**src/rtl/vc_egress_arbiter_pkg.sv**
```systemverilog
// Shared definitions for the VC egress arbiter: FSM encoding, routing bit
// position and push counter width.
package vc_egress_arbiter_pkg;

  typedef enum logic [2:0] {
    ST_RESET  = 3'd0,
    ST_INIT   = 3'd1,
    ST_IDLE   = 3'd2,
    ST_ACTIVE = 3'd3,
    ST_ERROR  = 3'd4
  } arb_state_e;

  // Bit of the popped word that picks the destination (0 -> D0, 1 -> D1).
  localparam int ROUTE_BIT = 4;
  localparam int CNT_W     = 8;

endpackage

```
**src/rtl/vc_route_stage.sv**
```systemverilog
// Two-stage pop-to-push pipeline: stage 1 holds the in-flight tag, stage 2
// captures the FIFO head, routes it, and drives the registered push strobes.
module vc_route_stage
  import vc_egress_arbiter_pkg::*;
#(
  parameter int data_width = 6
) (
  input  logic                  clk,
  input  logic                  reset,
  input  logic                  pop0_i,
  input  logic                  pop1_i,
  input  logic [data_width-1:0] data_vc0_i,
  input  logic [data_width-1:0] data_vc1_i,
  output logic                  push_d0_o,
  output logic                  push_d1_o,
  output logic [data_width-1:0] data_o,
  output logic                  in_flight_o
);

  logic                  tag_v_q;
  logic                  tag_src_q;
  logic                  push_d0_q;
  logic                  push_d1_q;
  logic [data_width-1:0] data_q;
  logic [data_width-1:0] word;

  // The FIFO head is only valid in the cycle after its pop, i.e. while the tag is live.
  assign word = tag_src_q ? data_vc1_i : data_vc0_i;

  always_ff @(posedge clk) begin
    if (reset) begin
      tag_v_q   <= 1'b0;
      tag_src_q <= 1'b0;
      push_d0_q <= 1'b0;
      push_d1_q <= 1'b0;
      data_q    <= '0;
    end else begin
      tag_v_q   <= pop0_i | pop1_i;
      tag_src_q <= pop1_i;
      push_d0_q <= tag_v_q & ~word[ROUTE_BIT];
      push_d1_q <= tag_v_q & word[ROUTE_BIT];
      if (tag_v_q) begin
        data_q <= word;
      end
    end
  end

  assign push_d0_o   = push_d0_q;
  assign push_d1_o   = push_d1_q;
  assign data_o      = data_q;
  assign in_flight_o = tag_v_q | push_d0_q | push_d1_q;

endmodule

```
**src/rtl/vc_egress_arbiter.sv**
```systemverilog
// Strict-priority arbiter draining two VC FIFOs into two destination FIFOs,
// with a lifecycle FSM, overflow detection and per-destination push counters.
module vc_egress_arbiter
  import vc_egress_arbiter_pkg::*;
#(
  parameter int data_width = 6
) (
  input  logic                  clk,
  input  logic                  reset,
  input  logic                  init,
  input  logic [data_width-1:0] data_VC0,
  input  logic [data_width-1:0] data_VC1,
  input  logic                  empty_VC0,
  input  logic                  empty_VC1,
  input  logic                  almost_full_D0,
  input  logic                  almost_full_D1,
  input  logic                  full_D0,
  input  logic                  full_D1,
  output logic                  pop_VC0,
  output logic                  pop_VC1,
  output logic                  push_D0,
  output logic                  push_D1,
  output logic [data_width-1:0] data_out,
  output logic                  idle,
  output logic                  error_out,
  output logic [CNT_W-1:0]      cnt_D0,
  output logic [CNT_W-1:0]      cnt_D1,
  output arb_state_e            state_o
);

  // Handshake: pop_VCx is a combinational read strobe; the FIFO presents the word
  // on data_VCx in the following cycle. push_Dx is a registered write strobe with
  // data_out valid in the same cycle; almost_full_Dx stops new pops immediately.

  arb_state_e       state_q, state_d;
  logic             eligible;
  logic             in_flight;
  logic [CNT_W-1:0] cnt0_q, cnt1_q;

  always_ff @(posedge clk) begin
    if (reset) begin
      state_q <= ST_RESET;
    end else begin
      state_q <= state_d;
    end
  end

  always_comb begin
    state_d = state_q;
    unique case (state_q)
      ST_RESET:  state_d = ST_INIT;
      ST_INIT:   if (!init) state_d = ST_IDLE;
      ST_IDLE:   if (!empty_VC0 || !empty_VC1) state_d = ST_ACTIVE;
      ST_ACTIVE: if (empty_VC0 && empty_VC1 && !in_flight) state_d = ST_IDLE;
      ST_ERROR:  state_d = ST_ERROR;
      default:   state_d = ST_RESET;
    endcase
    // Writing into a full destination is unrecoverable short of reset.
    if (state_q != ST_RESET && ((push_D0 && full_D0) || (push_D1 && full_D1))) begin
      state_d = ST_ERROR;
    end
  end

  assign eligible = !reset && (state_q == ST_IDLE || state_q == ST_ACTIVE) &&
                    !almost_full_D0 && !almost_full_D1;
  assign pop_VC0  = eligible && !empty_VC0;
  assign pop_VC1  = eligible && empty_VC0 && !empty_VC1;

  vc_route_stage #(
    .data_width(data_width)
  ) u_route (
    .clk        (clk),
    .reset      (reset),
    .pop0_i     (pop_VC0),
    .pop1_i     (pop_VC1),
    .data_vc0_i (data_VC0),
    .data_vc1_i (data_VC1),
    .push_d0_o  (push_D0),
    .push_d1_o  (push_D1),
    .data_o     (data_out),
    .in_flight_o(in_flight)
  );

  always_ff @(posedge clk) begin
    if (reset) begin
      cnt0_q <= '0;
      cnt1_q <= '0;
    end else begin
      if (push_D0) cnt0_q <= cnt0_q + CNT_W'(1);
      if (push_D1) cnt1_q <= cnt1_q + CNT_W'(1);
    end
  end

  assign cnt_D0    = cnt0_q;
  assign cnt_D1    = cnt1_q;
  assign idle      = !reset && state_q == ST_IDLE && !in_flight;
  assign error_out = !reset && state_q == ST_ERROR;
  assign state_o   = state_q;

endmodule

```
**config.mk**
```make
export PLATFORM = asap7
export DESIGN_NAME = vc_egress_arbiter
export DESIGN_NICKNAME = d
export VERILOG_FILES = /design/src/rtl/vc_egress_arbiter_pkg.sv /design/src/rtl/vc_route_stage.sv /design/src/rtl/vc_egress_arbiter.sv
export SDC_FILE = /design/constraint.sdc
export NUM_CORES = 1
export LEC_CHECK = 0
export BUFFER_PORTS_ARGS = -buffer_cell BUFx2_ASAP7_75t_R
export CELL_PAD_IN_SITES_DETAIL_PLACEMENT = 0
export CELL_PAD_IN_SITES_GLOBAL_PLACEMENT = 2
export CORE_ASPECT_RATIO = 0.5
export CORE_MARGIN = 0.5
export CORE_UTILIZATION = 31
export CORNER = TC
export DETAILED_ROUTE_END_ITERATION = 6
export PLACE_DENSITY = 0.79
export SLEW_MARGIN = 20
export SYNTH_ARGS = -nofsm -noshare
export SYNTH_HDL_FRONTEND = slang
export SYNTH_HIERARCHICAL = 1
export SYNTH_MINIMUM_KEEP_SIZE = 0
export SYNTH_SLANG_ARGS = --single-unit
```
**constraint.sdc**
```tcl
# times in ps, capacitances in fF
create_clock -name clk -period 290 [get_ports clk]
set_input_delay 0 -clock clk [delete_from_list [all_inputs] [get_ports clk]]
set_output_delay 0 -clock clk [all_outputs]
set_load 1 [all_outputs]
```
; ---- Yosys cells after proc, flatten, opt, wreduce, memory -nomap -nowiden
; Index checks and enable logic that the tools add are counted.
; Widths: inputs -> output; s select.
[totals]
ff_bits = 29
in_bits = 21
out_inout_bits = 31
elab_cells = 61
[classes]
n_addsub = 2
n_eq_ne = 10
n_mux = 6
bitwise = 6
reduce_logical = 28
[op_table]
columns = op, n
row1 = $add 8x1->8 const B, 2
row2 = $pmux 3 s5, 1
row3 = $logic_and 1x1->1, 14
row4 = $mux 3, 4
row5 = $ne 3x3->1 const B, 3
row6 = $eq 3x2->1 const B, 2
row7 = $logic_not 1->1, 6
row8 = $mux 6, 1
row9 = $ne 2x2->1 const B, 3
row10 = $reduce_and 3->1, 2
row11 = $eq 3x1->1 const B, 1
row12 = $eq 3x3->1 const B, 1
row13 = $logic_not 3->1, 1
row14 = $logic_or 1x1->1, 3
row15 = $or 1x1->1, 3
row16 = $reduce_bool 3->1, 1
row17 = $and 1x1->1, 2
row18 = $reduce_or 2->1, 1
row19 = $not 1->1, 1

; ---- Depth between registers and ports, before layout
; Gate-level depths: netlist of the first run.
[logic_depth]
word_depth = 8
ltp_mapped = 6
mapped_depth_nobuf = 5

; ---- Cells and area by module
; Netlist of the first run, hierarchy kept.
[modules_own_cells]
columns = module, instances, cells_per_inst, area_per_inst_um2, seq_area_each_um2
row1 = vc_egress_arbiter, 1, 109, 13.312, 5.540
row2 = vc_route_stage, 1, 53, 6.619, 2.916

; ---- Worst setup path after synthesis of the first run
; No wires, ideal clock.
[synth_timing]
kind = reg-to-reg
from = register u_route.push_d0_q (netlist: u_route/push_d0_o)
to = register cnt0_q[3] (netlist: cnt_D0[3])
setup_ps = 17.3
arrival_time_ps = 199.2
required_ps = 272.7
setup_slack_ps = 73.5
path_stages_with_launch = 6
path_buffers = 0
period_less_slack_ps = 216.5
cell_sequence = DFFHQNx1 -> INVx1 -> INVx1 -> OR4x1 -> XNOR2x2 -> AND2x2
[synth_lines]
columns = item, line_no
row1 = start: declaration, vc_route_stage.sv:22  ; logic push_d0_q;
row2 = start signal: assignment, vc_route_stage.sv:40  ; push_d0_q <= tag_v_q & ~word[ROUTE_BIT];
row3 = end signal: assignment, vc_egress_arbiter.sv:89  ; if (push_D0) cnt0_q <= cnt0_q + CNT_W'(1);
row4 = end: declaration, vc_egress_arbiter.sv:38  ; logic [CNT_W-1:0] cnt0_q, cnt1_q;

; ---- Worst setup path after layout of the first run
[layout_timing]
from = register state_q[1] (netlist: state_o[1])
to = output pop_VC1
[layout_via]
elab_chain_cells = 7
word_cells_on_any_way = 8
classes_between = 2 x eq/ne / 6 x reduce/logical
[layout_rtl]
columns = item, line_no
row1 = start: declaration, vc_egress_arbiter.sv:35  ; arb_state_e state_q, state_d;
row2 = start signal: assignment, vc_egress_arbiter.sv:44  ; state_q <= state_d;
row3 = $eq 3x2->1, vc_egress_arbiter.sv:64  ; assign eligible = !reset && (state_q == ST_IDLE || state_q == ST_ACTIVE) &&
row4 = $logic_or 1x1->1 (*), vc_egress_arbiter.sv:64
row5 = $logic_and 1x1->1 (*) (2 in a row), vc_egress_arbiter.sv:64
row6 = $logic_and 1x1->1 (*), vc_egress_arbiter.sv:65  ; !almost_full_D0 && !almost_full_D1;
row7 = $logic_and 1x1->1 (*) (2 in a row), vc_egress_arbiter.sv:67  ; assign pop_VC1 = eligible && empty_VC0 && !empty_VC1;
row8 = end: declaration, vc_egress_arbiter.sv:20  ; output logic pop_VC1,
; Every way passes the cells marked *; elsewhere a longest branch is shown, timed or not.

==> results of run 1 <==
-- tightest hold or removal path, delay by kind of cell --
family                 cells  cell delay, ps
buffers and inverters      2              34
and+or+nand+nor            1              22
AOI/OAI and AO/OA          1              12
-- final cells by class --
| class | count | area [um^2] |
|---|---|---|
| Timing Repair Buffer | 69 | 5.04 |
| Clock buffer | 8 | 0.729 |
| Tap cell | 40 | 1.17 |
| Fill cell | 327 | 34.5 |
| Sequential cell | 29 | 8.46 |
| Multi-Input combinational cell | 90 | 9.32 |
| Inverter | 39 | 1.72 |
-- state kept, by name, indices dropped and copies added (netlist names) --
name and count:
u_route/tag_src_q 1, cnt_D1 8, state_o 3, u_route/data_o 6
u_route/push_d0_o 1, u_route/push_d1_o 1, u_route/tag_v_q 1, cnt_D0 8
-- cell usage after synthesis --
cell      number  area share
OA211x2        7       0.041
NAND2x1        8       0.035
OR4x1          1      0.0051
OR4x2          1      0.0059
DFFHQNx1      29        0.42
XNOR2x2        5       0.040
OA21x2         1      0.0051
BUFx2          2      0.0073
AO21x2         1      0.0051
AND3x2         1      0.0051
OR3x1          8       0.035
INVx2          1      0.0029
AOI22x1        1      0.0073
AO21x1         8       0.035
AND3x1        10       0.044
OAI21x1        6       0.035
AOI21x1        1      0.0059
OR2x2          3       0.013
AND2x2        13       0.057
NOR2x1         1      0.0044
BUFx6f         2       0.015
AOI211x1       1      0.0088
NOR3x1         1      0.0080
INVx1         38       0.083
AND4x1         5       0.026
OR5x1          4       0.023
AO32x1         1      0.0059
AND2x4         1      0.0073
XNOR2x1        1      0.0088
-- worst min path at each step --
stage | start | endpoint
global placement | reset | u_route/push_d0_o
global route | reset | state_o[2]
detailed placement | reset | u_route/push_d0_o
floorplan | reset | u_route/push_d0_o
finish | reset | state_o[2]
CTS | reset | state_o[2]
-- power by group through the flow --
stage / Combinational (mW) / Clock (mW) / Sequential, mW
finish: 0.0193 / 0.0800 / 0.122
detailed placement: 0.0162 / 0 / 0.126
global placement: 0.0161 / 0 / 0.126
CTS: 0.0194 / 0.0814 / 0.121
global route: 0.0204 / 0.0854 / 0.121
floorplan: 0.0102 / 0 / 0.125
-- timing repair --
action | CTS | global route
gates resized for setup | 0 | 0
setup buffers | 0 | 0
hold buffers | 17 | 0
endpoints found under the hold margin | 12 | 0
-- logic make-up after synthesis --
kind of cell,share of synthesized area
simple gates,0.269
xor+xnor,0.0490
flops,0.424
compound gates,0.149
buf+inv,0.108
-- routing by layer --
metal | up-vias | track usage
M1 | 668 | -
M6 | 0 | 0
M4 | 37 | 0.0249
M3 | 68 | 0.101
M7 | - | 0
M2 | 771 | 0.125
M5 | 0 | 0.0265
-- through the flow --
stage	hold WS, ps	util	setup slack, ps	area (um^2)
floorplan	-0.671	-	73.5	19.9
global placement	28.2	0.401	65.3	24.5
detailed placement	28.4	0.401	62.7	24.5
CTS	1.46	0.434	38.3	26.4
global route	1.32	0.434	29.3	26.4
finish	1.64	0.434	39.9	26.4
==> results_dict.tcl, run 1 <==
set metrics [dict create \
    status "completed" \
    clkPwrFrac 0.362 \
    powerDensity_nw_per_um2 8350 \
    hold_path.class "in -> reg" \
    fin_skew_ps 2.36 \
    cts_max_path_buffers 2 \
    dp_cells 250 \
    m4_length_um 18 \
    grt_pass1_wl_um 583 \
    tightest_slew_ps 127 \
    clk_latency_ps 53 \
    p_leak_nw 25.9 \
    cts_max_level 2 \
    synth_warnings 33 \
    grt_pass1_vias 1534 \
    worstPathBufferInverterCount 2 \
    final_cells 275 \
    setup_viol 0 \
    synth_nets 183 \
    detail-route-antenna-nets 0 \
    wl_per_cell_um 1.25 \
    slowest_stage "DFFHQNx1" \
    critPathMaxStageDelay_ps 75 \
    port_buffers 51 \
    synth.ff_latch_count 29 \
    m2_length_um 160 \
    p_sw_uw 48.4 \
    cts.sinks 29 \
    antenna-diode-count 0 \
    rr_worst_depth 5 \
    combPwrFrac 0.087 \
    viasPerCell 5.61 \
    layout_common_cells "BUFx2, INVx1, DFFHQNx1, AND2x2, AND3x1" \
    swShare 0.219 \
    synth_cells 162 \
    io_pins 52 \
    crit_family "simple AND/OR/NAND/NOR gates" \
    critPathCapture "pop_VC1" \
    fmaxAchievable_mhz 4000 \
    ys_seq_area_frac 0.424 \
    fin_crit_ps 250 \
    area_growth_pct 32.6 \
    startpoint_type "register" \
    wl_m3_um 143 \
    reg2reg_slack_ps 65 \
    cts_root_buf "BUFx4" \
    cts.reportedPaths.clkPinSlew_ps 18 \
    r2r_start "state_o[1]" \
    wirelength_um 344 \
    routed-via-count 1544 \
    drive_above_1_share 0.472 \
    grt_max_degree 19 \
    cts_tree "built" \
    drt-initial-drc-count 15 \
    nets 255 \
    r2r_end "u_route/tag_v_q" \
    rsz0062_at_grt "no" \
    setup_tns_ps 0 \
    startpoint "state_o[1]" \
    gr-total-overflow 0 \
    total_power_uw 221 \
    grtUsageTotal 0.0559 \
    first_pass_iters 2 \
    period_share 0.862 \
    cts_buffers 5 \
    synth_area_um2 19.9 \
    die_area_um2 82.3 \
    postSynthAreaPerCell_um2 0.123 \
    core_um2 60.9 \
    max-cap-violations 0 \
    gp_congestion 0.493 \
    die_h_um 6.67 \
    drv_slew 0 \
    final_hold_viol_count 0 \
    drcViolationCount 0 \
    dp_hpwl_um 267 \
    seqPwrFrac 0.551 \
    final_common_cell "BUFx2" \
    die_x_um 12.3 \
    start_util 0.327 \
    hold-path-cell-count 4 \
    ys_types 29 \
    ir_worst_vdd_mv 4.18 \
    cp.required_ps 290 \
    endpoint_kind "primary output" \
    top_layer "M5" \
    crit_fanout 7 \
    intPower_uw 172 \
    path_cells "OR5x1, OR3x1, INVx1, BUFx2" \
    critPathKind "reg -> out" \
    maxSlewHeadroom 0.605 \
    worstPathArrival_ps 250 \
    rows 20 \
    path_depth 4 \
]
Note: power is estimated with default switching activity, not from simulation.
==> run 2: changes to the inputs <==
--- a/config.mk
+++ b/config.mk
@@ -10,10 +10,11 @@
 export CELL_PAD_IN_SITES_GLOBAL_PLACEMENT = 2
 export CORE_ASPECT_RATIO = 0.5
 export CORE_MARGIN = 0.5
-export CORE_UTILIZATION = 31
+export CORE_UTILIZATION = 32
 export CORNER = TC
+export CTS_BUF_LIST = BUFx4_ASAP7_75t_R BUFx8_ASAP7_75t_R
 export DETAILED_ROUTE_END_ITERATION = 6
-export PLACE_DENSITY = 0.79
+export PLACE_DENSITY = 0.81
 export SLEW_MARGIN = 20
 export SYNTH_ARGS = -nofsm -noshare
 export SYNTH_HDL_FRONTEND = slang
==> run 2 against run 1 <==
Net effect: cell count fell by 0.36%; register-to-register slack barely moved; sequential power barely moved; fmax fell by 0.38%; hold slack improved by 0.33 ps; highest routed layer unchanged; combinational power barely moved; count of clock-buffer cells in the layout fell by 1; first-iteration DRC count rose by 60%; via count rose by 1.2%; critical path depth did not move; core utilization rose by 0.94 points; largest cell class unchanged; global-route usage rose by 0.20 points.
==> results_dict.tcl, run 2 (same netlist as run 1, synthesis figures left out) <==
set metrics [dict create \
    status "completed" \
    powerDensity_nw_per_um2 8590 \
    tightest_slew_ps 125 \
    critPathMaxStageDelay_ps 74 \
    die_x_um 12.2 \
    routed-via-count 1562 \
    drt-initial-drc-count 24 \
    critPathKind "reg -> out" \
    cts_tree "built" \
    cts.reportedPaths.clkPinSlew_ps 17 \
    drive_above_1_share 0.470 \
    area_growth_pct 32.9 \
    clk_latency_ps 52 \
    gr-total-overflow 0 \
    path_cells "OR5x1, OR3x1, INVx1, BUFx2" \
    die_area_um2 80.0 \
    layout_common_cells "BUFx2, INVx1, DFFHQNx1, AND2x2, AND3x1" \
    worstPathArrival_ps 251 \
    final_hold_viol_count 0 \
    wirelength_um 351 \
    top_layer "M5" \
    fin_skew_ps 2.38 \
    grt_pass1_wl_um 590 \
    maxSlewHeadroom 0.610 \
    wl_m3_um 155 \
    cts_root_buf "BUFx4" \
    max-cap-violations 0 \
    final_common_cell "BUFx2" \
    start_util 0.333 \
    fin_crit_ps 251 \
    slowest_stage "DFFHQNx1" \
    fmaxAchievable_mhz 3980 \
    detail-route-antenna-nets 0 \
    grt_pass1_vias 1500 \
    startpoint_type "register" \
    nets 255 \
    period_share 0.866 \
    viasPerCell 5.70 \
    setup_tns_ps 0 \
    fin_util 0.443 \
    crit_fanout 7 \
    m2_length_um 145 \
    hold_path.class "in -> reg" \
    cts_resized 0 \
    port_buffers 51 \
    first_pass_iters 3 \
    endpoint_kind "primary output" \
    cts.sinks 29 \
    io_pins 52 \
    cp.required_ps 290 \
    num-fill-cells 338 \
    dp_hpwl_um 267 \
    grtUsageTotal 0.0579 \
    gp_congestion 0.488 \
    m4_length_um 27 \
    cts_max_level 2 \
    core_um2 59.8 \
    cts_buffers 5 \
    setup_viol 0 \
    drv_slew 0 \
    drcViolationCount 0 \
    grt_max_degree 19 \
    ir_worst_vdd_mv 3.38 \
    antenna-diode-count 0 \
    cts_max_path_buffers 2 \
    p_leak_nw 26.1 \
    rows 20 \
    wl_per_cell_um 1.28 \
    rsz0062_at_grt "no" \
    die_h_um 6.58 \
]
[run 2: critical path: cells and delay by family (launching register included)]
kind | cells | cell delay, ps
DFF | 1 | 74
and+or+nand+nor | 2 | 89
buffers and inverters | 2 | 35
[run 2: timing repair]
action,CTS,global route
endpoints found under the setup margin,0,0
hold buffers,17,0
setup buffers,0,0
hold endpoints to repair,12,0
[run 2: through the flow]
step	hold slack [ps]	area [um^2]	power (mW)	instances	setup slack, ps
6_report	1.96	26.5	0.228	274	39.0
5_1_grt	1.74	26.5	0.234	274	30.3
4_1_cts	0.162	26.5	0.230	274	37.0
3_5_place_dp	28.6	24.5	0.142	250	63.7
3_3_place_gp	28.5	24.5	0.142	250	65.6
2_1_floorplan	-0.671	19.9	0.135	162	73.5
[run 2: layer usage]
layer / up-vias / GRT usage
M7: - / 0
M6: 0 / 0
M5: 0 / 0.0333
M4: 42 / 0.0284
M3: 72 / 0.105
M2: 780 / 0.121
M1: 668 / -
[run 2: area by class of cell]
class | count | area, um^2 | area share
Timing Repair Buffer | 69 | 5.04 | 0.190
Sequential cell | 29 | 8.46 | 0.319
Multi-Input combinational cell | 90 | 9.32 | 0.352
Clock buffer | 7 | 0.787 | 0.0297
Tap cell | 40 | 1.17 | 0.0440
Inverter | 39 | 1.72 | 0.0649
[run 2: final timing paths]
kind | to | depth (start not counted) | slack (ps) | from
worst max-delay path | pop_VC1 | 4 | 39 | state_o[1]
worst min-delay path | state_o[2] | 4 | 2 | reset
worst max register to register | u_route/tag_v_q | 5 | 64 | state_o[1]
worst min register to register | cnt_D1[6] | 1 | 69 | cnt_D1[6]
[run 2: power breakdown]
group | switching (mW) | total (mW) | internal, mW | leakage, nW
combinational | 0.00761 | 0.0193 | 0.0117 | 18.8
clock | 0.0381 | 0.0867 | 0.0486 | 0.955
sequential | 0.00200 | 0.122 | 0.120 | 6.36
total | 0.0477 | 0.228 | 0.180 | 26.1
==> run 3: changes to the inputs <==
--- a/config.mk
+++ b/config.mk
@@ -5,7 +5,7 @@
 export SDC_FILE = /design/constraint.sdc
 export NUM_CORES = 1
 export LEC_CHECK = 0
-export BUFFER_PORTS_ARGS = -buffer_cell BUFx2_ASAP7_75t_R
+export BUFFER_PORTS_ARGS = -buffer_cell BUFx3_ASAP7_75t_R
 export CELL_PAD_IN_SITES_DETAIL_PLACEMENT = 0
 export CELL_PAD_IN_SITES_GLOBAL_PLACEMENT = 2
 export CORE_ASPECT_RATIO = 0.5
@@ -14,7 +14,8 @@
 export CORNER = TC
 export CTS_BUF_LIST = BUFx4_ASAP7_75t_R BUFx8_ASAP7_75t_R
 export DETAILED_ROUTE_END_ITERATION = 6
-export PLACE_DENSITY = 0.81
+export PLACE_DENSITY = 0.85
+export SKIP_LAST_GASP = 1
 export SLEW_MARGIN = 20
 export SYNTH_ARGS = -nofsm -noshare
 export SYNTH_HDL_FRONTEND = slang
==> run 3 against run 2 <==
Net effect: flip-flop and latch count stayed put; worst setup slack worse by 1.7 ps; fmax shrank 0.67%; count of clock-buffer cells in the layout did not move; register-to-register slack worse by 2 ps; power increased by 5.2%; cell count is 0.73% higher; sequential share of layout area down 1.1 points; die area did not move; via count is 1.2% lower; hold slack improved by 1.3 ps; critical path type unchanged; largest power group unchanged; highest routed layer unchanged.
==> results_dict.tcl, run 3 (same netlist as run 1, synthesis figures left out) <==
set metrics [dict create \
    status "completed" \
    grtUsageTotal 0.0588 \
    routed-via-count 1543 \
    die_area_um2 80.0 \
    drt-initial-drc-count 43 \
    setup_viol 0 \
    die_x_um 12.2 \
    antenna-diode-count 0 \
    viasPerCell 5.59 \
    final_cells 276 \
    wl_per_cell_um 1.29 \
    rsz0062_at_grt "no" \
    max-cap-violations 0 \
    final_cell_area_um2 27.4 \
    top_usage_layer "M2" \
    cts_tree "built" \
    port_buffers 51 \
    cts_root_buf "BUFx4" \
    cts_setup_buffers 0 \
    layout_common_cells "BUFx3, INVx1, DFFHQNx1, BUFx2, AND2x2" \
    io_pins 52 \
    rr_worst_depth 5 \
    powerDensity_nw_per_um2 8720 \
    drv_slew 0 \
    gr-total-overflow 0 \
    hold_path.class "in -> reg" \
    cts_max_path_buffers 2 \
    drcViolationCount 0 \
    hold-path-cell-count 4 \
    gp_congestion 0.501 \
    dp_hpwl_um 269 \
    fmaxAchievable_mhz 3960 \
    cts_resized 0 \
    use_m3 0.110 \
    grt_pass1_vias 1532 \
    setup_tns_ps 0 \
    clk_latency_ps 53 \
    final_common_cell "BUFx3" \
    grt_pass1_wl_um 599 \
    dpl_cell_area_um2 25.2 \
    detail-route-antenna-nets 0 \
    cp.required_ps 290 \
    critPathKind "reg -> out" \
    fin_crit_ps 253 \
    ir_worst_vdd_mv 3.29 \
    dp_cells 250 \
    cts_buffers 5 \
    grt_max_degree 19 \
    maxSlewHeadroom 0.606 \
    m4_usage 0.0304 \
    rows 20 \
    startpoint_type "register" \
    area_growth_pct 37.7 \
    tightest_slew_ps 126 \
    cts_max_level 2 \
    cts.sinks 29 \
    grt_util_m2 0.124 \
    crit_fanout 7 \
    start_util 0.333 \
    core_um2 59.8 \
    worstPathArrival_ps 253 \
    fin_skew_ps 2.14 \
    period_share 0.871 \
    holdBufCountCts 18 \
    nets 256 \
    die_h_um 6.58 \
    first_pass_iters 2 \
    final_hold_viol_count 0 \
    endpoint_kind "primary output" \
    drive_above_1_share 0.475 \
    wirelength_um 357 \
    cts.reportedPaths.clkPinSlew_ps 19 \
    p_leak_nw 29.0 \
]
-- run 3: path summary, 6_finish.rpt --
check,start,end,slack (ps)
max reg2reg,state_o[1],u_route/tag_v_q,62
max,state_o[1],pop_VC1,37
min reg2reg,cnt_D1[6],cnt_D1[6],69
min,data_VC0[4],u_route/push_d1_o,3
-- run 3: area by class of cell --
| type | instances | area (um^2) |
|---|---|---|
| Multi-Input combinational cell | 90 | 9.32 |
| Sequential cell | 29 | 8.46 |
| Fill cell | 323 | 32.3 |
| Clock buffer | 7 | 0.860 |
| Inverter | 39 | 1.72 |
| Tap cell | 40 | 1.17 |
| Timing Repair Buffer | 70 | 5.86 |
| Clock inverter | 1 | 0.0583 |
-- run 3: critical path, stage by stage (launching register included) --
cell	delay (ps)
DFFHQNx1	74
OR5x1	58
OR3x1	32
INVx1	14
BUFx3	20
-- run 3: power by group --
group / internal, mW / switching, mW / total, mW
Sequential: 0.119 / 0.00196 / 0.121
Combinational: 0.0139 / 0.00782 / 0.0217
Clock: 0.0548 / 0.0414 / 0.0962
-- run 3: metrics by stage --
stage                     power (mW)  setup WS [ps]  hold slack (ps)   util
after floorplan                0.135           73.5           -0.671      -
after global placement         0.144           65.6             22.1  0.422
after detailed placement       0.144           63.2             22.7  0.422
after CTS                      0.241           35.2             2.74  0.459
after global routing           0.245           25.7             2.64  0.459
final                          0.239           37.3             3.23  0.459
-- run 3: metal layers --
layer / vias to the layer above / wire [um]
M7: - / 0
M6: 0 / 0
M5: 0 / 21
M4: 38 / 24
M3: 64 / 157
M2: 770 / 154
M1: 671 / -
